Note: the PDK is modified. The flow below ran on IHP SG13G2 with a modified .lib file, in which the cells' delays, pin capacitances and power were randomly rescaled. The results are therefore not those of the original IHP SG13G2. The other PDK files (.lef, .gds, wire RC) are unchanged.

`src/rtl/heading_smoother_if.sv`:
```
// Sample/handshake bundle between the heading calculator and the display path.
interface heading_smoother_if;
  logic [8:0] heading_in;
  logic       heading_valid;
  logic       in_ready;
  logic [8:0] heading_out;
  logic       out_valid;
  logic       stale;

  modport master (
    output heading_in, heading_valid,
    input  in_ready, heading_out, out_valid, stale
  );

  modport slave (
    input  heading_in, heading_valid,
    output in_ready, heading_out, out_valid, stale
  );
endinterface

```
`src/rtl/heading_smoother.sv`:
```
// Circular EMA heading smoother with deadband and stale-sample timeout.
// Output heading stays in 0..359 and steps the short way across 359/0.
module heading_smoother #(
  parameter int unsigned SHIFT          = 2,
  parameter int unsigned DEADBAND       = 1,
  parameter int unsigned TIMEOUT_CYCLES = 10000000,
  parameter int unsigned CNT_W          = 24
) (
  input  logic              clk,
  input  logic              reset,
  heading_smoother_if.slave hs
);

  typedef enum logic [1:0] {INIT, IDLE, DIFF, UPDATE} state_t;

  localparam logic [CNT_W-1:0]  TIMEOUT = CNT_W'(TIMEOUT_CYCLES);
  localparam logic signed [11:0] DB     = 12'(DEADBAND);
  localparam logic signed [11:0] P179   = 12'sd179;
  localparam logic signed [11:0] N180   = -12'sd180;
  localparam logic signed [11:0] P360   = 12'sd360;

  state_t           state_q, state_d;
  logic [8:0]       heading_q, heading_d;
  logic [8:0]       sample_q, sample_d;
  logic             out_valid_q, out_valid_d;
  logic [CNT_W-1:0] cnt_q, cnt_d;

  logic             ready;
  logic             accept;
  logic signed [11:0] diff, err, abs_err, shifted, step, sum, wrapped;
  logic             in_deadband;

  assign ready  = (state_q == INIT) || (state_q == IDLE);
  assign accept = hs.heading_valid && ready && (hs.heading_in <= 9'd359);

  // Wrapped error, EMA step and wrapped sum for the latched sample
  always_comb begin
    diff = $signed({3'b000, sample_q}) - $signed({3'b000, heading_q});
    if (diff > P179)      err = diff - P360;
    else if (diff < N180) err = diff + P360;
    else                  err = diff;
    abs_err     = (err < 0) ? -err : err;
    in_deadband = (abs_err <= DB);
    shifted     = err >>> SHIFT;
    if (shifted == '0) step = (err < 0) ? -12'sd1 : 12'sd1;
    else               step = shifted;
    sum = $signed({3'b000, heading_q}) + step;
    if (sum >= P360)   wrapped = sum - P360;
    else if (sum < 0)  wrapped = sum + P360;
    else               wrapped = sum;
  end

  // Next-state logic; the new heading is registered on the DIFF->UPDATE
  // edge so that heading_out and out_valid are both visible in UPDATE,
  // two cycles after the accept.
  always_comb begin
    state_d     = state_q;
    heading_d   = heading_q;
    sample_d    = sample_q;
    out_valid_d = 1'b0;
    unique case (state_q)
      INIT: if (accept) begin
        heading_d   = hs.heading_in;
        out_valid_d = 1'b1;
        state_d     = IDLE;
      end
      IDLE: if (accept) begin
        sample_d = hs.heading_in;
        state_d  = DIFF;
      end
      DIFF: begin
        if (!in_deadband) heading_d = wrapped[8:0];
        out_valid_d = 1'b1;
        state_d     = UPDATE;
      end
      UPDATE: state_d = IDLE;
      default: state_d = INIT;
    endcase
  end

  // Timeout counter: cleared on accept, otherwise saturating increment
  always_comb begin
    cnt_d = cnt_q;
    if (accept)               cnt_d = '0;
    else if (cnt_q != TIMEOUT) cnt_d = cnt_q + CNT_W'(1);
  end

  // State and datapath registers
  always_ff @(posedge clk or posedge reset) begin
    if (reset) begin
      state_q     <= INIT;
      heading_q   <= '0;
      sample_q    <= '0;
      out_valid_q <= 1'b0;
      cnt_q       <= '0;
    end else begin
      state_q     <= state_d;
      heading_q   <= heading_d;
      sample_q    <= sample_d;
      out_valid_q <= out_valid_d;
      cnt_q       <= cnt_d;
    end
  end

  assign hs.in_ready    = ready;
  assign hs.heading_out = heading_q;
  assign hs.out_valid   = out_valid_q;
  assign hs.stale       = (cnt_q == TIMEOUT);

endmodule

```
`src/flat_wrapper.sv`:
```
// flat-port wrapper written by rule: the top's interface ports become plain ports
module heading_smoother_flat 
#(
  parameter int unsigned SHIFT          = 2,
  parameter int unsigned DEADBAND       = 1,
  parameter int unsigned TIMEOUT_CYCLES = 10000000,
  parameter int unsigned CNT_W          = 24
)
  (clk, reset, hs_heading_in, hs_heading_valid, hs_in_ready, hs_heading_out, hs_out_valid, hs_stale);
  heading_smoother_if hs_i ();
  input  logic clk;
  input  logic reset;
  input wire logic [$bits(hs_i.heading_in)-1:0] hs_heading_in;
  input wire logic [$bits(hs_i.heading_valid)-1:0] hs_heading_valid;
  output wire logic [$bits(hs_i.in_ready)-1:0] hs_in_ready;
  output wire logic [$bits(hs_i.heading_out)-1:0] hs_heading_out;
  output wire logic [$bits(hs_i.out_valid)-1:0] hs_out_valid;
  output wire logic [$bits(hs_i.stale)-1:0] hs_stale;
  assign hs_i.heading_in = hs_heading_in;
  assign hs_i.heading_valid = hs_heading_valid;
  assign hs_in_ready = hs_i.in_ready;
  assign hs_heading_out = hs_i.heading_out;
  assign hs_out_valid = hs_i.out_valid;
  assign hs_stale = hs_i.stale;
  heading_smoother #(.SHIFT(SHIFT), .DEADBAND(DEADBAND), .TIMEOUT_CYCLES(TIMEOUT_CYCLES), .CNT_W(CNT_W)) u_core (.clk(clk), .reset(reset), .hs(hs_i));
endmodule
```
`config.mk`:
```
export PLATFORM = ihp-sg13g2
export DESIGN_NAME = heading_smoother_flat
export DESIGN_NICKNAME = d
export VERILOG_FILES = /design/src/rtl/heading_smoother_if.sv /design/src/rtl/heading_smoother.sv /design/src/flat_wrapper.sv
export SDC_FILE = /design/constraint.sdc
export NUM_CORES = 1
export LEC_CHECK = 0
export BUFFER_PORTS_ARGS = -buffer_cell sg13g2_buf_2
export CORE_MARGIN = 22
export CORE_UTILIZATION = 60
export CTS_BUF_LIST = sg13g2_buf_2 sg13g2_buf_4 sg13g2_buf_8
export DETAILED_ROUTE_END_ITERATION = 12
export GPL_TIMING_DRIVEN = 0
export LIB_FILES = /design/modified/sg13g2_stdcell_typ_1p20V_25C.lib
export PLACE_DENSITY = 0.81
export SLEW_MARGIN = 20
export SYNTH_ARGS = -nofsm -noshare
export SYNTH_HDL_FRONTEND = slang
export SYNTH_SLANG_ARGS = --single-unit
export TNS_END_PERCENT = 1
```
`constraint.sdc`:
```
create_clock -name clk -period 4.62 [get_ports clk]
set_input_delay 1.386 -clock clk [delete_from_list [all_inputs] [get_ports clk]]
set_output_delay 1.386 -clock clk [all_outputs]
set_load 0.01 [all_outputs]
```
`ihp-sg13g2_excerpts/config.mk`:
```
# Excerpt of ihp-sg13g2/config.mk
# A value set with ?= is a default, which the design's own settings replace.
export DONT_USE_CELLS += \
sg13g2_lgcp_1 \
sg13g2_sighold \
sg13g2_slgcp_1 \
sg13g2_dfrbp_2
export IO_PLACER_V ?= Metal2
export IO_PLACER_H ?= Metal3
export CORE_MARGIN ?= 17.5
export PLACE_DENSITY ?= 0.65
export MIN_ROUTING_LAYER    ?= Metal2
export MAX_ROUTING_LAYER    ?= Metal5
```
`ihp-sg13g2_excerpts/tech.lef`:
```
# Excerpt of ihp-sg13g2/lef/sg13g2_tech.lef
LAYER Metal1
  TYPE ROUTING ;
  DIRECTION HORIZONTAL ;
  PITCH 0.42 ;
  WIDTH 0.16 ;
END Metal1
LAYER Metal2
  TYPE ROUTING ;
  DIRECTION VERTICAL ;
  PITCH 0.48 ;
  WIDTH 0.20 ;
END Metal2
LAYER Metal3
  TYPE ROUTING ;
  DIRECTION HORIZONTAL ;
  PITCH 0.42 ;
  WIDTH 0.20 ;
END Metal3
LAYER Metal4
  TYPE ROUTING ;
  DIRECTION VERTICAL ;
  PITCH 0.48 ;
  WIDTH 0.20 ;
END Metal4
LAYER Metal5
  TYPE ROUTING ;
  DIRECTION HORIZONTAL ;
  PITCH 0.42 ;
  WIDTH 0.20 ;
END Metal5
# Excerpt of ihp-sg13g2/lef/sg13g2_stdcell.lef
SITE CoreSite
  CLASS CORE ;
  SIZE 0.48 BY 3.78 ;
END CoreSite
```
`ihp-sg13g2_excerpts/setRC.tcl`:
```
# Excerpt of ihp-sg13g2/setRC.tcl
# kohm/um and pF/um, for estimates until the routed wires are extracted.
set_layer_rc -layer Metal2 -resistance 2.53519E-03 -capacitance 1.69121E-04
set_layer_rc -layer Metal3 -resistance 1.54329E-03 -capacitance 1.82832E-04
set_layer_rc -layer Metal4 -resistance 6.31424E-04 -capacitance 1.66454E-04
set_layer_rc -layer Metal5 -resistance 6.84051E-04 -capacitance 8.57431E-05
set_wire_rc -signal -resistance 2.07259E-03 -capacitance 1.73072E-04
set_wire_rc -clock -resistance 2.48603E-03 -capacitance 1.44812E-04
```
`ihp-sg13g2_excerpts/modified/cells.lib`:
```
/* Modified .lib (not the original IHP SG13G2 values) */
/* An excerpt, not the whole library; the values are the modified ones that the flow read. It holds,
   for a selection of cell families, the type with the most instances after synthesis of the first
   run. Some cells of the worst setup path after synthesis of the first run are included. Some of
   that path's arcs have their delay table, with only the index points near the path's slews and
   loads. Where several tables fit an arc's edges, the slowest sets its delay; tables that set no
   delay on this path are left out. The other tables are samples, cut to their first index points.
   Everything else is left out. */
/* /design/modified/sg13g2_stdcell_typ_1p20V_25C.lib (modified) */
library (sg13g2_stdcell_typ_1p20V_25C) {
  delay_model : table_lookup;
  capacitive_load_unit (1,pf);
  leakage_power_unit : "1pW";
  time_unit : "1ns";
  voltage_unit : "1V";
  nom_voltage : 1.2;
  power_lut_template (POWER_7x7ds1) {
    variable_1 : input_transition_time;
    variable_2 : total_output_net_capacitance;
  }
  lu_table_template (TIMING_DELAY_7x7ds1) {
    variable_1 : input_net_transition;
    variable_2 : total_output_net_capacitance;
  }
  power_lut_template (passive_POWER_7x1ds1) {
    variable_1 : input_transition_time;
  }
  cell (sg13g2_a21o_1) {
    area : 12.7008;
    pin (X) {
      direction : "output";
      function : "((A1*A2)+B1)";
      max_capacitance : 0.3;
      timing () {
        related_pin : "B1";
        timing_sense : positive_unate;
        timing_type : combinational;
        when : "(A1 * !A2)";
        cell_rise (TIMING_DELAY_7x7ds1) {
          index_1 ("0.0966, 0.174, 0.3294, 0.6408");
          index_2 ("0.001, 0.0234");
          values ( \
            "0.0739063, 0.131577", \
            "0.09197, 0.151625", \
            "0.117175, 0.180871", \
            "0.15166, 0.223716" \
          );
        }
      }
    }
    pin (A1) {
      direction : "input";
      capacitance : 0.00385896;
    }
    pin (A2) {
      direction : "input";
      capacitance : 0.00398642;
    }
    pin (B1) {
      direction : "input";
      capacitance : 0.00373691;
    }
  }
  cell (sg13g2_a21oi_1) {
    area : 9.072;
    cell_leakage_power : 108.753;
    pin (Y) {
      direction : "output";
      function : "!((A1*A2)+B1)";
      max_capacitance : 0.3;
    }
    pin (A1) {
      direction : "input";
      capacitance : 0.00427977;
    }
    pin (A2) {
      direction : "input";
      capacitance : 0.00433028;
    }
    pin (B1) {
      direction : "input";
      capacitance : 0.00408717;
    }
  }
  cell (sg13g2_and2_1) {
    area : 9.072;
    cell_leakage_power : 130.73;
    pin (X) {
      direction : "output";
      function : "(A*B)";
      max_capacitance : 0.3;
    }
    pin (A) {
      direction : "input";
      capacitance : 0.00340703;
    }
    pin (B) {
      direction : "input";
      capacitance : 0.0033984;
    }
  }
  cell (sg13g2_and3_1) {
    area : 12.7008;
    pin (X) {
      direction : "output";
      function : "(A*B*C)";
      max_capacitance : 0.3;
      timing () {
        related_pin : "C";
        timing_sense : positive_unate;
        timing_type : combinational;
        cell_fall (TIMING_DELAY_7x7ds1) {
          index_1 ("0.0186, 0.0966");
          index_2 ("0.001, 0.0234");
          values ( \
            "0.0857148, 0.158482", \
            "0.133422, 0.20708" \
          );
        }
      }
    }
    pin (A) {
      direction : "input";
      capacitance : 0.00339786;
    }
    pin (B) {
      direction : "input";
      capacitance : 0.00336931;
    }
    pin (C) {
      direction : "input";
      capacitance : 0.00338012;
    }
  }
  cell (sg13g2_buf_1) {
    area : 7.2576;
    cell_leakage_power : 133.484;
    pin (X) {
      direction : "output";
      function : "A";
      max_capacitance : 0.3;
    }
    pin (A) {
      direction : "input";
      capacitance : 0.0028066;
    }
  }
  cell (sg13g2_buf_8) {
    area : 23.5872;
    pin (X) {
      direction : "output";
      function : "A";
      max_capacitance : 2.4;
      timing () {
        related_pin : "A";
        timing_sense : positive_unate;
        timing_type : combinational;
        cell_fall (TIMING_DELAY_7x7ds1) {
          index_1 ("0.0186, 0.0966");
          index_2 ("0.001, 0.1872");
          values ( \
            "0.0498022, 0.101581", \
            "0.0791564, 0.131891" \
          );
        }
      }
    }
    pin (A) {
      direction : "input";
      capacitance : 0.0106216;
    }
  }
  cell (sg13g2_dfrbpq_1) {
    area : 48.9888;
    cell_leakage_power : 709.617;
    pin (Q) {
      direction : "output";
      function : "IQ";
      max_capacitance : 0.3;
      timing () {
        related_pin : "CLK";
        timing_sense : non_unate;
        timing_type : rising_edge;
        cell_fall (TIMING_DELAY_7x7ds1) {
          index_1 ("0.0186, 0.0966, 0.174");
          index_2 ("0.001, 0.0234, 0.039");
          values ( \
            "0.121885, 0.165203, 0.192547", \
            "0.151596, 0.195014, 0.222466", \
            "0.17157, 0.214965, 0.242387" \
          );
        }
      }
    }
    pin (CLK) {
      direction : "input";
      capacitance : 0.00279738;
      internal_power () {
        rise_power (passive_POWER_7x1ds1) {
          index_1 ("0.0186, 0.0966");
          values ( \
            "0.0156865, 0.0151379" \
          );
        }
      }
    }
    pin (D) {
      direction : "input";
      capacitance : 0.00143382;
    }
    pin (RESET_B) {
      direction : "input";
      capacitance : 0.00513753;
    }
    ff (IQ,IQN) {
      clear : "RESET_B'";
      clocked_on : "CLK";
      next_state : "D";
    }
  }
  cell (sg13g2_inv_1) {
    area : 5.4432;
    cell_leakage_power : 69.3035;
    pin (Y) {
      direction : "output";
      function : "!(A)";
      max_capacitance : 0.3;
      timing () {
        related_pin : "A";
        timing_sense : negative_unate;
        timing_type : combinational;
        cell_rise (TIMING_DELAY_7x7ds1) {
          index_1 ("0.0186, 0.0966");
          index_2 ("0.001, 0.0234, 0.039");
          values ( \
            "0.0178913, 0.0738603, 0.111479", \
            "0.0346551, 0.11082, 0.149938" \
          );
        }
      }
    }
    pin (A) {
      direction : "input";
      capacitance : 0.0041578;
    }
  }
  cell (sg13g2_mux2_1) {
    area : 18.144;
    cell_leakage_power : 347.338;
    pin (X) {
      direction : "output";
      function : "(!S*A0)+(S*A1)";
      max_capacitance : 0.3;
      timing () {
        related_pin : "A0";
        timing_sense : positive_unate;
        timing_type : combinational;
        cell_rise (TIMING_DELAY_7x7ds1) {
          index_1 ("0.0186, 0.0966, 0.174");
          index_2 ("0.001, 0.0234, 0.039");
          values ( \
            "0.0715415, 0.135491, 0.175688", \
            "0.103701, 0.167952, 0.208236", \
            "0.125585, 0.190644, 0.231058" \
          );
        }
      }
    }
    pin (A0) {
      direction : "input";
      capacitance : 0.00322544;
    }
    pin (A1) {
      direction : "input";
      capacitance : 0.00334615;
    }
    pin (S) {
      direction : "input";
      capacitance : 0.00585836;
    }
  }
  cell (sg13g2_nand2_1) {
    area : 7.2576;
    cell_leakage_power : 76.3709;
    pin (Y) {
      direction : "output";
      function : "!(A*B)";
      max_capacitance : 0.3;
    }
    pin (A) {
      direction : "input";
      capacitance : 0.00406916;
    }
    pin (B) {
      direction : "input";
      capacitance : 0.00419915;
    }
  }
  cell (sg13g2_nand2b_2) {
    area : 14.5152;
    pin (Y) {
      direction : "output";
      function : "!(!A_N*B)";
      max_capacitance : 0.6;
      timing () {
        related_pin : "A_N";
        timing_sense : positive_unate;
        timing_type : combinational;
        cell_fall (TIMING_DELAY_7x7ds1) {
          index_1 ("0.0186, 0.0966, 0.174");
          index_2 ("0.001, 0.0468, 0.078");
          values ( \
            "0.0892664, 0.199527, 0.270272", \
            "0.12973, 0.240229, 0.311065", \
            "0.157451, 0.26931, 0.340172" \
          );
        }
      }
    }
    pin (A_N) {
      direction : "input";
      capacitance : 0.00310155;
    }
    pin (B) {
      direction : "input";
      capacitance : 0.00791808;
    }
  }
  cell (sg13g2_nor2_1) {
    area : 7.2576;
    cell_leakage_power : 67.9973;
    pin (Y) {
      direction : "output";
      function : "!(A+B)";
      max_capacitance : 0.3;
      internal_power () {
        related_pin : "B";
        rise_power (POWER_7x7ds1) {
          index_1 ("0.0186, 0.0966");
          index_2 ("0.001, 0.0234, 0.039");
          values ( \
            "0.00210409, 0.00249764, 0.0025", \
            "0.00202551, 0.00225905, 0.0022925" \
          );
        }
      }
    }
    pin (A) {
      direction : "input";
      capacitance : 0.00392248;
    }
    pin (B) {
      direction : "input";
      capacitance : 0.00376559;
    }
  }
  cell (sg13g2_nor4_2) {
    area : 21.7728;
    pin (Y) {
      direction : "output";
      function : "!(A+B+C+D)";
      max_capacitance : 0.6;
      timing () {
        related_pin : "A";
        timing_sense : negative_unate;
        timing_type : combinational;
        cell_rise (TIMING_DELAY_7x7ds1) {
          index_1 ("0.0186, 0.0966");
          index_2 ("0.001, 0.0468");
          values ( \
            "0.115652, 0.401559", \
            "0.142126, 0.428605" \
          );
        }
      }
    }
    pin (A) {
      direction : "input";
      capacitance : 0.00742896;
    }
    pin (B) {
      direction : "input";
      capacitance : 0.00737514;
    }
    pin (C) {
      direction : "input";
      capacitance : 0.00731696;
    }
    pin (D) {
      direction : "input";
      capacitance : 0.00713882;
    }
  }
  cell (sg13g2_o21ai_1) {
    area : 9.072;
    cell_leakage_power : 105.111;
    pin (Y) {
      direction : "output";
      function : "!((A1+A2)*B1)";
      max_capacitance : 0.3;
      timing () {
        related_pin : "A2";
        timing_sense : negative_unate;
        timing_type : combinational;
        cell_fall (TIMING_DELAY_7x7ds1) {
          index_1 ("0.0186, 0.0966, 0.174, 0.3294");
          index_2 ("0.001, 0.0234");
          values ( \
            "0.0389292, 0.132336", \
            "0.0619399, 0.167054", \
            "0.0745186, 0.195675", \
            "0.0893988, 0.241767" \
          );
        }
      }
    }
    pin (A1) {
      direction : "input";
      capacitance : 0.0034727;
    }
    pin (A2) {
      direction : "input";
      capacitance : 0.00344082;
    }
    pin (B1) {
      direction : "input";
      capacitance : 0.00330592;
    }
  }
  cell (sg13g2_or3_1) {
    area : 12.7008;
    cell_leakage_power : 160.938;
    pin (X) {
      direction : "output";
      function : "(A+B+C)";
      max_capacitance : 0.3;
      timing () {
        related_pin : "A";
        timing_sense : positive_unate;
        timing_type : combinational;
        cell_fall (TIMING_DELAY_7x7ds1) {
          index_1 ("0.0966, 0.174");
          index_2 ("0.001, 0.0234, 0.039");
          values ( \
            "0.131178, 0.192759, 0.224108", \
            "0.146638, 0.209189, 0.24057" \
          );
        }
      }
    }
    pin (A) {
      direction : "input";
      capacitance : 0.0028796;
    }
    pin (B) {
      direction : "input";
      capacitance : 0.00280567;
    }
    pin (C) {
      direction : "input";
      capacitance : 0.00266742;
    }
  }
  cell (sg13g2_xnor2_1) {
    area : 14.5152;
    cell_leakage_power : 206.453;
    pin (Y) {
      direction : "output";
      function : "!(A^B)";
      max_capacitance : 0.3;
      timing () {
        related_pin : "B";
        timing_sense : non_unate;
        timing_type : combinational;
        cell_fall (TIMING_DELAY_7x7ds1) {
          index_1 ("0.0966, 0.174");
          index_2 ("0.001, 0.0234, 0.039");
          values ( \
            "0.0621282, 0.159682, 0.219376", \
            "0.0766571, 0.188307, 0.250773" \
          );
        }
      }
      internal_power () {
        related_pin : "B";
        rise_power (POWER_7x7ds1) {
          index_1 ("0.0186, 0.0966, 0.174");
          index_2 ("0.001, 0.0234");
          values ( \
            "0.0115343, 0.0114863", \
            "0.0110453, 0.0112739", \
            "0.0110534, 0.0112941" \
          );
        }
      }
    }
    pin (A) {
      direction : "input";
      capacitance : 0.00550935;
    }
    pin (B) {
      direction : "input";
      capacitance : 0.00498654;
    }
  }
}
```
Results with the modified .lib:
Yosys cells after proc, flatten, opt, wreduce, memory -nomap -nowiden
Cells that the tools add are included.

word-level totals
  logic and storage cells = 55
  flip-flop bits (word level) = 45
  bits of input ports = 12
  output and inout port bits = 12

cells by class
  mux-type cells = 17
  reduce and logical (&&, ||, !) cells = 10
  equality and inequality tests = 8
  add/sub/neg operators = 8
  order comparisons = 7

operators by type and width
  kind                                                                                number
  12-bit two-way mux                                                                  5
  24-bit two-way mux                                                                  2
  9-bit two-way mux                                                                   4
  24-bit by 1-bit adder with 24-bit output (second input constant)                    1
  24-bit == test (second input constant)                                              1
  12-bit by 1-bit less-than comparator with 1-bit output (second input constant)      2
  24-bit != test (second input constant)                                              1
  9-bit one-hot mux with 2 select lines                                               1
  10-bit by 12-bit adder with 12-bit output                                           1
  12-bit by 10-bit adder with 12-bit output (second input constant)                   1
  12-bit by 10-bit >= comparator with 1-bit output (second input constant)            1
  12-bit by 9-bit greater-than comparator with 1-bit output (second input constant)   1
  12-bit by 2-bit less-or-equal comparator with 1-bit output (second input constant)  1
  12-bit zero test                                                                    1
  12-bit by 9-bit less-than comparator with 1-bit output (second input constant)      1
  12-bit negation                                                                     1
  12-bit by 10-bit subtractor with 12-bit output (second input constant)              1
  9-bit by 9-bit subtractor with 10-bit output                                        1
  9-bit adder (second input constant)                                                 1
  9-bit less-or-equal comparator (second input constant)                              1
  9-bit subtractor (second input constant)                                            1
  2-bit one-hot mux with 4 select lines                                               1
  2-bit == test (second input constant)                                               2
  2-bit two-way mux                                                                   2
  other kinds (11)                                                                    15

Depth between registers and ports, before layout
Gate-level depths: netlist of the first run.

  depth after elaboration = 13
  mapped depth = 23
  depth with buffers taken out = 19

Worst setup path after synthesis of the first run
Ideal clock, no wire load.

  kind = reg-to-reg
  start point = reg u_core.heading_q[1], in the netlist u_core.hs.heading_out[1]
  end point = reg u_core.heading_q[8], in the netlist u_core.hs.heading_out[8]
  buffers on the path = 2
  cell stages (with the launch flop) = 22
  clock period less this slack = 3.412 ns
  data required time = 4.521 ns
  arrival time = 3.313 ns
  slack = 1.208 ns
  setup time = 0.099 ns
  cells stage by stage = dfrbpq_1 -> buf_8 -> nand2b_2 -> a21o_1 -> buf_4 -> a221oi_1 -> xnor2_1 -> or3_1 -> a21oi_1 -> nand3_1 -> nand2_2 -> nand4_1 -> and4_2 -> and3_1 -> nor4_2 -> a21o_1 -> and3_1 -> nand4_1 -> a21oi_1 -> nand2_1 -> a221oi_1 -> o21ai_1

on the way
  longest elaborated chain between the ends = 13
  elaborated cells on any way between the ends = 25
  classes of those cells = add/sub (7); order compare (6); eq/ne (1); mux (9); reduce/logical (2)

RTL lines
  what                                                                                                                 line                                            text
  start, declared                                                                                                      heading_smoother.sv:23                          logic [8:0] heading_q, heading_d;
  start signal, assigned                                                                                               heading_smoother.sv:98                          heading_q <= heading_d;
  9-bit by 9-bit subtractor with 10-bit output                                                                         heading_smoother.sv:38                          diff = $signed({3'b000, sample_q}) - $signed({3'b000, heading_q});
  12-bit by 10-bit adder with 12-bit output or 12-bit by 9-bit less-than comparator with 1-bit output (tied branches)  heading_smoother.sv:40                          else if (diff < N180) err = diff + P360;
  12-bit two-way mux                                                                                                   heading_smoother.sv:40
  12-bit two-way mux                                                                                                   heading_smoother.sv:39                          if (diff > P179) err = diff - P360;
  12-bit by 1-bit less-than comparator with 1-bit output                                                               heading_smoother.sv:42, heading_smoother.sv:45
  12-bit two-way mux (2 in a row)                                                                                      heading_smoother.sv:45                          if (shifted == '0) step = (err < 0) ? -12'sd1 : 12'sd1;
  10-bit by 12-bit adder with 12-bit output                                                                            heading_smoother.sv:47                          sum = $signed({3'b000, heading_q}) + step;
  12-bit by 1-bit less-than comparator with 1-bit output or 9-bit adder (tied branches)                                heading_smoother.sv:49                          else if (sum < 0) wrapped = sum + P360;
  9-bit two-way mux                                                                                                    heading_smoother.sv:49
  9-bit two-way mux                                                                                                    heading_smoother.sv:48                          if (sum >= P360) wrapped = sum - P360;
  9-bit two-way mux                                                                                                    heading_smoother.sv:72                          if (!in_deadband) heading_d = wrapped[8:0];
  9-bit one-hot mux with 2 select lines                                                                                heading_smoother.sv:61                          unique case (state_q)

Parallel ways exist; a longest one is shown, timed or not. The select of a mux whose other input is x is not followed.
A chain may end at the register's enable or synchronous reset.

Worst setup path after layout of the first run
  start point = reg u_core.heading_q[3], in the netlist u_core.hs.heading_out[3]
  end point = reg u_core.heading_q[6], in the netlist u_core.hs.heading_out[6]

The elaborated chain is that of the path after synthesis.

The excerpt's cells in the synthesized netlist of the first run
cells by type
  library cell      number  area (sq um)
  nor2_1            66      479.0
  nand2_1           57      413.7
  dfrbpq_1          45      2,204.5
  o21ai_1           44      399.2
  xnor2_1           35      508.0
  a21oi_1           35      317.5
  inv_1             25      136.1
  and2_1            20      181.4
  buf_1             19      137.9
  mux2_1            16      290.3
  a21o_1            10      127.0
  and3_1            6       76.2
  or3_1             6       76.2
  buf_8             5       117.9
  nand2b_2          3       43.5
  nor4_2            1       21.8
  other types (22)  163     1,897.5
  all cells         556     7,427.8

Worst setup path after synthesis of the first run, arc by arc
Ideal clock, no wire load.

start of the path
  kind = reg-to-reg
  launch clock arrival = 0.0000 ns

arcs
  library cell  timing arc  edge in and out  input slew (ns)  load (pF)  cell delay (ns)  output arrival (ns)
  dfrbpq_1      CLK->Q      rise->fall       0.0000           0.0204     0.1524           0.1524
  buf_8         A->X        fall->fall       0.0555           0.0377     0.0740           0.2264
  nand2b_2      A_N->Y      fall->fall       0.0243           0.0204     0.1388           0.3652
  a21o_1        A1->X       fall->fall       0.0850           0.0044     0.1081           0.4733
  buf_4         A->X        fall->fall       0.0271           0.0343     0.0708           0.5441
  a221oi_1      A1->Y       fall->rise       0.0322           0.0101     0.1645           0.7086
  xnor2_1       B->Y        rise->fall       0.1682           0.0242     0.1894           0.8980
  or3_1         A->X        fall->fall       0.1488           0.0116     0.1710           1.0690
  a21oi_1       A1->Y       fall->rise       0.0496           0.0078     0.0834           1.1524
  nand3_1       C->Y        rise->fall       0.0820           0.0241     0.2353           1.3876
  nand2_2       A->Y        fall->rise       0.2346           0.0449     0.1887           1.5763
  nand4_1       D->Y        rise->fall       0.1496           0.0106     0.2127           1.7890
  and4_2        B->X        fall->fall       0.1679           0.0109     0.2027           1.9918
  and3_1        C->X        fall->fall       0.0471           0.0075     0.1244           2.1162
  nor4_2        A->Y        fall->rise       0.0474           0.0209     0.2500           2.3661
  a21o_1        B1->X       rise->rise       0.2452           0.0075     0.1214           2.4875
  and3_1        A->X        rise->rise       0.0434           0.0171     0.1915           2.6790
  nand4_1       A->Y        rise->fall       0.1070           0.0168     0.2319           2.9109
  a21oi_1       A2->Y       fall->rise       0.2434           0.0088     0.1405           3.0514
  nand2_1       B->Y        rise->fall       0.1024           0.0042     0.0804           3.1318
  a221oi_1      B1->Y       fall->rise       0.0706           0.0036     0.1165           3.2483
  o21ai_1       A2->Y       rise->fall       0.1003           0.0014     0.0646           3.3129

end of the path
  arrival time = 3.3129 ns
  data required time = 4.5205 ns
  slack = 1.2076 ns

Results with the modified .lib:
==> metrics, run 1 <==
Starting Density=between 60 and 70%; Metal3 wire length=5980 um; worst-case clock skew=2.13 ps; die area=~24,000 um2; # diodes=0; CTS tree=built; Iteration-0 DRC Markers=just under 300; Worst-path clk slew=30 ps; pin count of the biggest net entering global routing=9; CP top delay family=simple AND/OR/NAND/NOR gates; htree depth=3; pins over their fanout limit=0; syn_area_per_cell=between 10 and 15 um2; Seq cells post-synth=45; Via density=approximately 7; GRT Total Usage=8.70%; Rel. slew slack=81.5%; Crit Path Category=flop to flop; vias in the first global route=4,086; dominant synthesized flop cell=dfrbpq_1; wl on Metal2=8400 um; CTS buffer count=9; Synth top area share=29.7%; Root Buffer=buf_4; Slew Viols, Final=0; WL final=15,300 um; critical path required time=4700 ps; period utilization=94.6%; outcome=finished, final reports clean; Setup crit start kind=flop; Setup Viol. Count Final=0; Syn Nets=568; CP Cell Sequence=buf_16 -> buf_1 -> nor2b_2 -> buf_8 -> buf_1 -> o21ai_1 -> a221oi_1 -> xnor2_1 -> or3_1 -> a21oi_1 -> nand3_1 -> nand2_2 -> buf_1 -> nand4_1 -> and4_2 -> and3_1 -> nor4_2 -> a21o_1 -> nand3_1 -> nor3_2 -> nor2b_1 -> a221oi_1 -> nor3_1 -> o21ai_1; total core area=12,200 um2; slowest CP cell=nand3_1; Max stage delay on crit path=320 ps; most frequent cell after synthesis=nor2_1; global placer's final weighted congestion=between 0.4 and 0.5; Period minus WS final=~4400 ps; TNS Setup=0 ps; YS warnings=1; # port buffers=23; register area share after synthesis=29.7%; share of cells above drive strength 1=11.0%; synth cell count leaders=nor2_1, nand2_1, dfrbpq_1, o21ai_1; Max Cap Violations=0; vias post-DR=4,255; Worst Hold Class=flop to flop; Critical path buffers and inverters=5; row cnt=29; fmax=~0.23 GHz; DP Wirelength=12,300 um; CTS resizes=0; grt total ovfl=0; routed length per instance=24.7 um; most frequent CP cell=buf_1; Syn Std Cell Area=approximately 7400 um2; first-pass GRT wire length=24,400 um; final count of hold timing violations=0; DR DRC count=0; crit path capture type=flop; clock sinks=45; Syn-to-layout area delta=7.69%; Routed Antenna Nets=0; setup slack, reg-to-reg=between 200 and 250 ps; crit-path max FO=8; Metal4 Wirelength=907 um; die width=between 150 and 200 um; Gate Count Post-Synth=556; TritonRoute pass-1 iters=5; Area contributors post-synth=dfrbpq_1, xnor2_1, nor2_1; Final nets=630; Vert. Die Dim=155 um; critical path arrival=around 4500 ps; CTS Buffer Depth=2; Synth area leader=dfrbpq_1; post-synth cell types=38; Worst-Skew Late Latency=180 ps; antenna violations before repair=0; I/O Pins=24; TAP cells=0; Tightest Pin Transition=465 ps; RSZ-0062 raised after global routing=no
==> cells by family (layout without fill, tap and decap cells) <==
family / count (synthesis) / after routing / synth area share (%)
AOI/OAI and AO/OA: 118 / 118 / 16.6
xor gates and xnor gates: 48 / 48 / 9.38
and+or+nand+nor: 275 / 275 / 33.4
muxes: 16 / 16 / 3.91
buffers and inverters: 54 / 117 / 7.01
DFF: 45 / 45 / 29.7
==> registers in the layout (all words and copies together), names as in the netlist <==
register               cells
u_core.hs.heading_out      9
u_core.cnt_q              24
u_core.sample_q            9
u_core.hs.out_valid        1
u_core.state_q             2
==> per-stage QoR <==
stage	hold WS, ps	std cells	util, %	setup slack, ps	cell area (um2)
after floorplan	247	556	-	1210	7430
after global placement	272	579	62.8	693	7640
after detailed placement	279	605	64.4	250	7830
after CTS	286	617	65.7	240	7980
after global routing	293	619	65.8	20.6	8000
final	288	619	65.8	249	8000
==> worst reg2reg max path: stages (launching register included) <==
cell and delay [ps]:
dfrbpq_1 180, buf_16 70, buf_1 170, nor2b_2 110
buf_8 70, buf_1 140, o21ai_1 170, a221oi_1 200
xnor2_1 260, or3_1 200, a21oi_1 100, nand3_1 320
nand2_2 110, buf_1 180, nand4_1 240, and4_2 220
and3_1 130, nor4_2 300, a21o_1 160, nand3_1 230
nor3_2 170, nor2b_1 190, a221oi_1 110, nor3_1 160
o21ai_1 110
==> placed cells by master (no fill, tap or decap), types with 3 or more instances in the layout <==
master,count
nand4_1,13
inv_1,25
nor4_1,6
and3_1,6
buf_4,11
nand3_1,35
mux2_1,16
buf_8,5
xnor2_1,35
nand2_2,3
xor2_1,13
a221oi_1,20
nor3_1,19
buf_2,28
nand2_1,57
buf_1,46
dfrbpq_1,45
nor2b_2,7
nor2b_1,7
nand2b_2,3
or3_1,6
a22oi_1,9
nor2_1,66
o21ai_1,44
nand2b_1,9
a21o_1,10
and4_1,4
nor2_2,3
a21oi_1,35
and2_1,20
==> path summary, 6_finish.rpt <==
kind                       cells past startpoint                startpoint                        to
setup / recovery                              24  u_core.hs.heading_out[3]  u_core.hs.heading_out[6]
setup reg to reg                              24  u_core.hs.heading_out[3]  u_core.hs.heading_out[6]
hold / removal                                 1        u_core.sample_q[5]        u_core.sample_q[5]
min in group asynchronous                      3                     reset          u_core.cnt_q[17]
max in group asynchronous                      5                     reset          u_core.cnt_q[14]
hold reg to reg                                1        u_core.sample_q[5]        u_core.sample_q[5]
==> layer usage <==
metal   track usage (%)  share of wire (%)  vias up
Metal4           0.0960                5.9        7
Metal1                -                  -     2101
Metal5                0               0.20        -
Metal3             12.1                 39      168
Metal2             24.1                 55     1979
==> layout make-up <==
class / count / area (um2)
Buffer: 29 / 385
Clock buffer: 12 / 158
Fill cell: 671 / 4150
Inverter: 25 / 136
Multi-Input combinational cell: 457 / 4700
Sequential cell: 45 / 2200
Timing Repair Buffer: 51 / 414
==> what timing repair did <==
item,in CTS,in global routing
setup endpoints to repair,0,5
setup buffers,0,2
hold buffers,0,0
Power of run 1 is left out: the tool's default activity adds up to more than one toggle a clock period on the data nets, which glitch-free logic cannot reach.
==> run 2: changes to the inputs <==
CORE_UTILIZATION = 33   (was 60)
CTS_CLUSTER_DIAMETER = 50   (was not set)
PLACE_DENSITY = 0.5   (was 0.81)
Results with the modified .lib:
==> run 2 against run 1 <==
  * Fmax rose by 1.9%
  * Design area up 1.6%
  * Worst setup slack better by 81 ps
  * Clock skew rose by 2.5 ps
  * Cell count is 0.97% higher
  * Wire length rose by 10%
  * Utilization decreased by 29 points
  * Critical path type unchanged
  * Highest routed layer unchanged
==> metrics, run 2 (synthesis gave the netlist of run 1 again) <==
die area=37,600 um2 (+56%); fmax=0.233 GHz (+1.9%); Vert. Die Dim=194 um (+25%); Worst Hold Class=flop to flop; # port buffers=23 (unchanged); CP Cell Sequence=buf_16 -> buf_1 -> nor2b_2 -> buf_8 -> buf_1 -> o21ai_1 -> a221oi_1 -> xor2_1 -> a221oi_1 -> o21ai_1 -> o21ai_1 -> buf_4 -> nand2_1 -> o21ai_1 -> a221oi_1 -> and3_1 -> nor4_2 -> a21o_1 -> nand3_1 -> nor3_2 -> nor2b_1 -> a221oi_1 -> nor3_1 -> o21ai_1; GRT Total Usage=6.14% (-2.6 points); pins over their fanout limit=0 (unchanged); CTS resizes=0 (unchanged); I/O Pins=24 (unchanged); TNS Setup=0 ps (unchanged); HP Start=u_core.cnt_q[0]; row cnt=39 (+34%); vias post-DR=4,109 (-3.4%); most frequent CP cell=o21ai_1; hold path cells=1 (unchanged); Starting Density=33.6% (-27 points); pin count of the biggest net entering global routing=9 (unchanged); share of cells above drive strength 1=11.0% (+0.055 points); worst-case clock skew=4.59 ps (+2.46 ps); Worst-Skew Late Latency=140 ps (-40 ps); Iteration-0 DRC Markers=186 (-36%); Final Core Density=36.8% (-29 points); # diodes=0 (unchanged); DP Wirelength=13,500 um (+10%); Final nets=636 (+0.95%); crit path capture type=flop; setup slack, reg-to-reg=330 ps (+80 ps); antenna violations before repair=0 (unchanged); Metal3 wire length=7140 um (+19%); Max Cap Violations=0 (unchanged); wl on Metal2=9380 um (+12%); htree depth=3 (unchanged); die width=194 um (+25%); dpl cells=605 (unchanged); grt total ovfl=0 (unchanged); Slew Viols, Final=0 (unchanged); commonest non-fill, non-tap cell in the layout=nor2_1; Metal4 Wirelength=338 um (-63%); Worst R2R Start=u_core.hs.heading_out[3]; vias in the first global route=4,152 (+1.6%); slowest CP cell=nor4_2; critical path arrival=4330 ps (-130 ps); outcome=finished, final reports clean; CTS tree=built; Max stage delay on crit path=310 ps (about the same); TAP cells=0 (unchanged); CTS buffer count=9 (unchanged); Period minus WS final=4290 ps (-81.0 ps); Biggest register=u_core.cnt_q; Routed Antenna Nets=0 (unchanged); Setup crit start kind=flop; Reg area=2200 um2 (unchanged); routed length per instance=27.0 um (+9.1%); Filler cells=1,492 (+120%); critical path required time=4660 ps (-40 ps); footprint of the multi-input gates=4700 um2 (unchanged); TritonRoute pass-1 iters=4 (-1); RR Endpoint=u_core.hs.heading_out[6]; Worst R2R Path Depth=24 (unchanged); max FFs per register=24 (unchanged); first-pass GRT wire length=26,500 um (+8.3%); Setup Viol. Count Final=0 (unchanged); DR DRC count=0 (unchanged); Syn-to-layout area delta=9.40%; total core area=22,100 um2 (+82%); period utilization=92.8% (-1.8 points); global placer's final weighted congestion=0.457 (+0.75%); Via density=6.57 (-4.4%); commonest cells after routing, fill and taps aside=nor2_1, nand2_1, buf_1; Worst-path clk slew=20 ps (about the same); final count of hold timing violations=0 (unchanged); Final Instance Count excl. Fillers=625 (+0.97%); Root Buffer=buf_8; Tightest Pin Transition=469 ps (+4.50 ps); WL final=16,900 um (+10%); Rel. slew slack=81.3% (-0.18 points); CTS Buffer Depth=2 (unchanged); clock sinks=45 (unchanged); crit-path max FO=8 (unchanged); WHS Endpoint=u_core.cnt_q[0]; Crit Path Category=flop to flop
run 2: cell types whose count changed in the layout (fill, tap and decap cells not counted), sizes merged:
| cell | before | now |
|---|---|---|
| buf | 92 | 98 |
run 2: metal layers:
| metal | track usage [%] | vias up | share of wire, % |
|---|---|---|---|
| Metal3 | 9.40 | 64 | 42 |
| Metal1 | - | 2120 | - |
| Metal5 | 0 | - | 0.15 |
| Metal4 | 0 | 7 | 2.0 |
| Metal2 | 15.9 | 1918 | 56 |
run 2: final cells by class:
type	count	area share, %
Buffer	29	4.73
Inverter	25	1.67
Timing Repair Buffer	57	5.65
Sequential cell	45	27.1
Multi-Input combinational cell	457	57.9
Clock buffer	12	2.95
run 2: what timing repair did:
item,4_1_cts,5_1_grt
setup buffers,0,8
endpoints found under the setup margin,0,6
hold buffers,0,0
hold endpoints to repair,0,0
run 2: metrics by stage:
| step | setup WS [ps] | area, um2 | hold WS, ps |
|---|---|---|---|
| 6_report | 330 | 8130 | 273 |
| 5_1_grt | -19.5 | 8130 | 293 |
| 4_1_cts | 209 | 8070 | 280 |
| 3_5_place_dp | 225 | 7830 | 273 |
| 3_3_place_gp | 504 | 7640 | 279 |
| 2_1_floorplan | 1210 | 7430 | 247 |
run 2: worst max path at each step:
stage	start	to	slack, ps	cells past startpoint
5_1_grt	u_core.hs.heading_out[3]	u_core.hs.heading_out[6]	-20	24
6_report	u_core.hs.heading_out[3]	u_core.hs.heading_out[6]	330	24
3_5_place_dp	u_core.hs.heading_out[3]	u_core.hs.heading_out[8]	230	24
4_1_cts	u_core.hs.heading_out[3]	u_core.hs.heading_out[8]	210	24
2_1_floorplan	u_core.hs.heading_out[1]	u_core.hs.heading_out[8]	1210	21
3_3_place_gp	u_core.sample_q[2]	u_core.hs.heading_out[8]	500	20
run 2: critical path, delay by kind of cell (launching register included):
family	cells	cell delay, ps
compound gates	10	1620
flops	1	170
buf+inv	5	580
simple gates	8	1540
xor+xnor	1	300
Power of run 2 is left out for the same reason.
==> run 3: changes to the inputs <==
CORE_MARGIN = 24   (was 22)
CORE_UTILIZATION = 60   (was 33)
PLACE_DENSITY = 0.81   (was 0.5)
Results with the modified .lib:
==> run 3 against run 2 <==
  * Wire length decreased by 8.3%
  * Sequential share of layout area increased by 0.37 points
  * Sequential cell count unchanged
  * Critical endpoint unchanged
  * Highest routed layer unchanged
==> metrics, run 3 (synthesis gave the netlist of run 1 again) <==
RR Endpoint=u_core.hs.heading_out[6]; Starting Density=63.3% (+30 points); fmax=0.234 GHz (+0.28%); CTS Buffer Depth=2 (unchanged); footprint of the multi-input gates=4700 um2 (unchanged); Via density=6.83 (+3.9%); Filler cells=600 (-60%); Final Core Density=68.3% (+31 points); antenna violations before repair=0 (unchanged); Rel. slew slack=82.8% (+1.5 points); die width=159 um (-18%); crit path capture type=flop; critical path required time=4700 ps (+40 ps); global placer's final weighted congestion=0.501 (+9.7%); crit path launch=u_core.hs.heading_out[3]; row cnt=28 (-28%); Period minus WS final=4280 ps (-12.1 ps); vias post-DR=4,240 (+3.2%); htree depth=3 (unchanged); TritonRoute pass-1 iters=4 (unchanged); Worst-Skew Late Latency=180 ps (+40 ps); Syn-to-layout area delta=7.91%; Routed Antenna Nets=0 (unchanged); Iteration-0 DRC Markers=292 (+57%); setup slack, reg-to-reg=340 ps (about the same); Worst Hold Class=flop to flop; crit path capture=u_core.hs.heading_out[6]; commonest cells after routing, fill and taps aside=nor2_1, nand2_1, buf_1; Root Buffer=buf_4; # diodes=0 (unchanged); CTS tree=built; clock sinks=45 (unchanged); GRT Total Usage=8.38% (+2.2 points); I/O Pins=24 (unchanged); worst-case clock skew=5.64 ps (+1.05 ps); RSZ-0062 raised after global routing=yes; Reg area=2200 um2 (unchanged); first-pass GRT wire length=25,700 um (-3.0%); Setup crit start kind=flop; Worst R2R Start=u_core.hs.heading_out[3]; # port buffers=23 (unchanged); DP Wirelength=12,300 um (-9.0%); routed length per instance=24.9 um (-7.7%); Biggest register=u_core.cnt_q; WL final=15,500 um (-8.3%); Slew Viols, Final=0 (unchanged); pins over their fanout limit=0 (unchanged); Max Cap Violations=0 (unchanged); share of cells above drive strength 1=11.1% (+0.071 points); Final nets=632 (-0.63%); Setup Viol. Count Final=0 (unchanged); TAP cells=0 (unchanged); final count of hold timing violations=0 (unchanged); Crit Path Category=flop to flop; Tightest Pin Transition=432 ps (-36.9 ps); pin count of the biggest net entering global routing=9 (unchanged); grt total ovfl=0 (unchanged); critical path arrival=4360 ps (+30 ps); period utilization=92.6% (-0.26 points); crit-path max FO=8 (unchanged); CTS buffer count=9 (unchanged); max FFs per register=24 (unchanged); outcome=finished, final reports clean; commonest non-fill, non-tap cell in the layout=nor2_1; Worst R2R Path Depth=24 (unchanged); Worst-path clk slew=40 ps (+20 ps); total core area=11,700 um2 (-47%); Vert. Die Dim=159 um (-18%); DR DRC count=0 (unchanged); HP Start=u_core.cnt_q[18]; die area=25,400 um2 (-33%); vias in the first global route=4,156 (+0.096%)
-- run 3: per-stage QoR --
stage                     cell area, um2  std cells  setup slack, ps  TNS [ps]  hold WS [ps]
after detailed placement            7830        605              253         0           275
after floorplan                     7430        556             1210         0           247
after global routing                8020        621            -27.1     -27.1           306
after global placement              7640        579              704         0           274
after CTS                           7980        617              232         0           287
final                               8020        621              342         0           285
-- run 3: worst min path at each step --
stage                             to  slack [ps]  cells after the start
finish              u_core.cnt_q[18]         290                      2
global route        u_core.cnt_q[18]         310                      2
CTS                 u_core.cnt_q[18]         290                      2
detailed placement  u_core.cnt_q[18]         280                      2
global placement     u_core.cnt_q[0]         270                      1
floorplan            u_core.cnt_q[0]         250                      1
-- run 3: area by class of cell --
class	count	share of cell area (%)
plain buffers	29	4.80
clock buffers	12	1.97
inverters	25	1.70
multi-input cells	457	58.7
flip-flops and latches	45	27.5
repair buffers	53	5.36
-- run 3: what timing repair did --
item / in CTS / in global routing
hold endpoints to repair: 0 / 0
hold buffers: 0 / 0
setup buffers: 0 / 4
gates resized for setup: 0 / 0
setup endpoints to repair: 0 / 6
-- run 3: layer usage --
| layer | vias to the layer above | track usage (%) | wire length [um] |
|---|---|---|---|
| Metal5 | - | 0 | 5 |
| Metal4 | 2 | 0.245 | 993 |
| Metal3 | 179 | 11.9 | 6170 |
| Metal2 | 1943 | 22.7 | 8320 |
| Metal1 | 2116 | - | - |
-- run 3: critical path, cell delays in order, from the launching register on --
cell and delay [ps]:
dfrbpq_1 170, buf_16 70, buf_1 160, nor2b_2 100, buf_8 70, buf_1 140
o21ai_1 160, a221oi_1 300, nor2_2 180, xor2_1 250, o21ai_1 190, o21ai_1 150
buf_4 120, nand2_1 140, a22oi_1 150, xnor2_1 220, a221oi_1 150, nor4_2 310
a21o_1 170, nand3_1 240, nor3_2 170, nor2b_1 190, a221oi_1 90, nor3_1 160
o21ai_1 110
Power of run 3 is left out for the same reason.
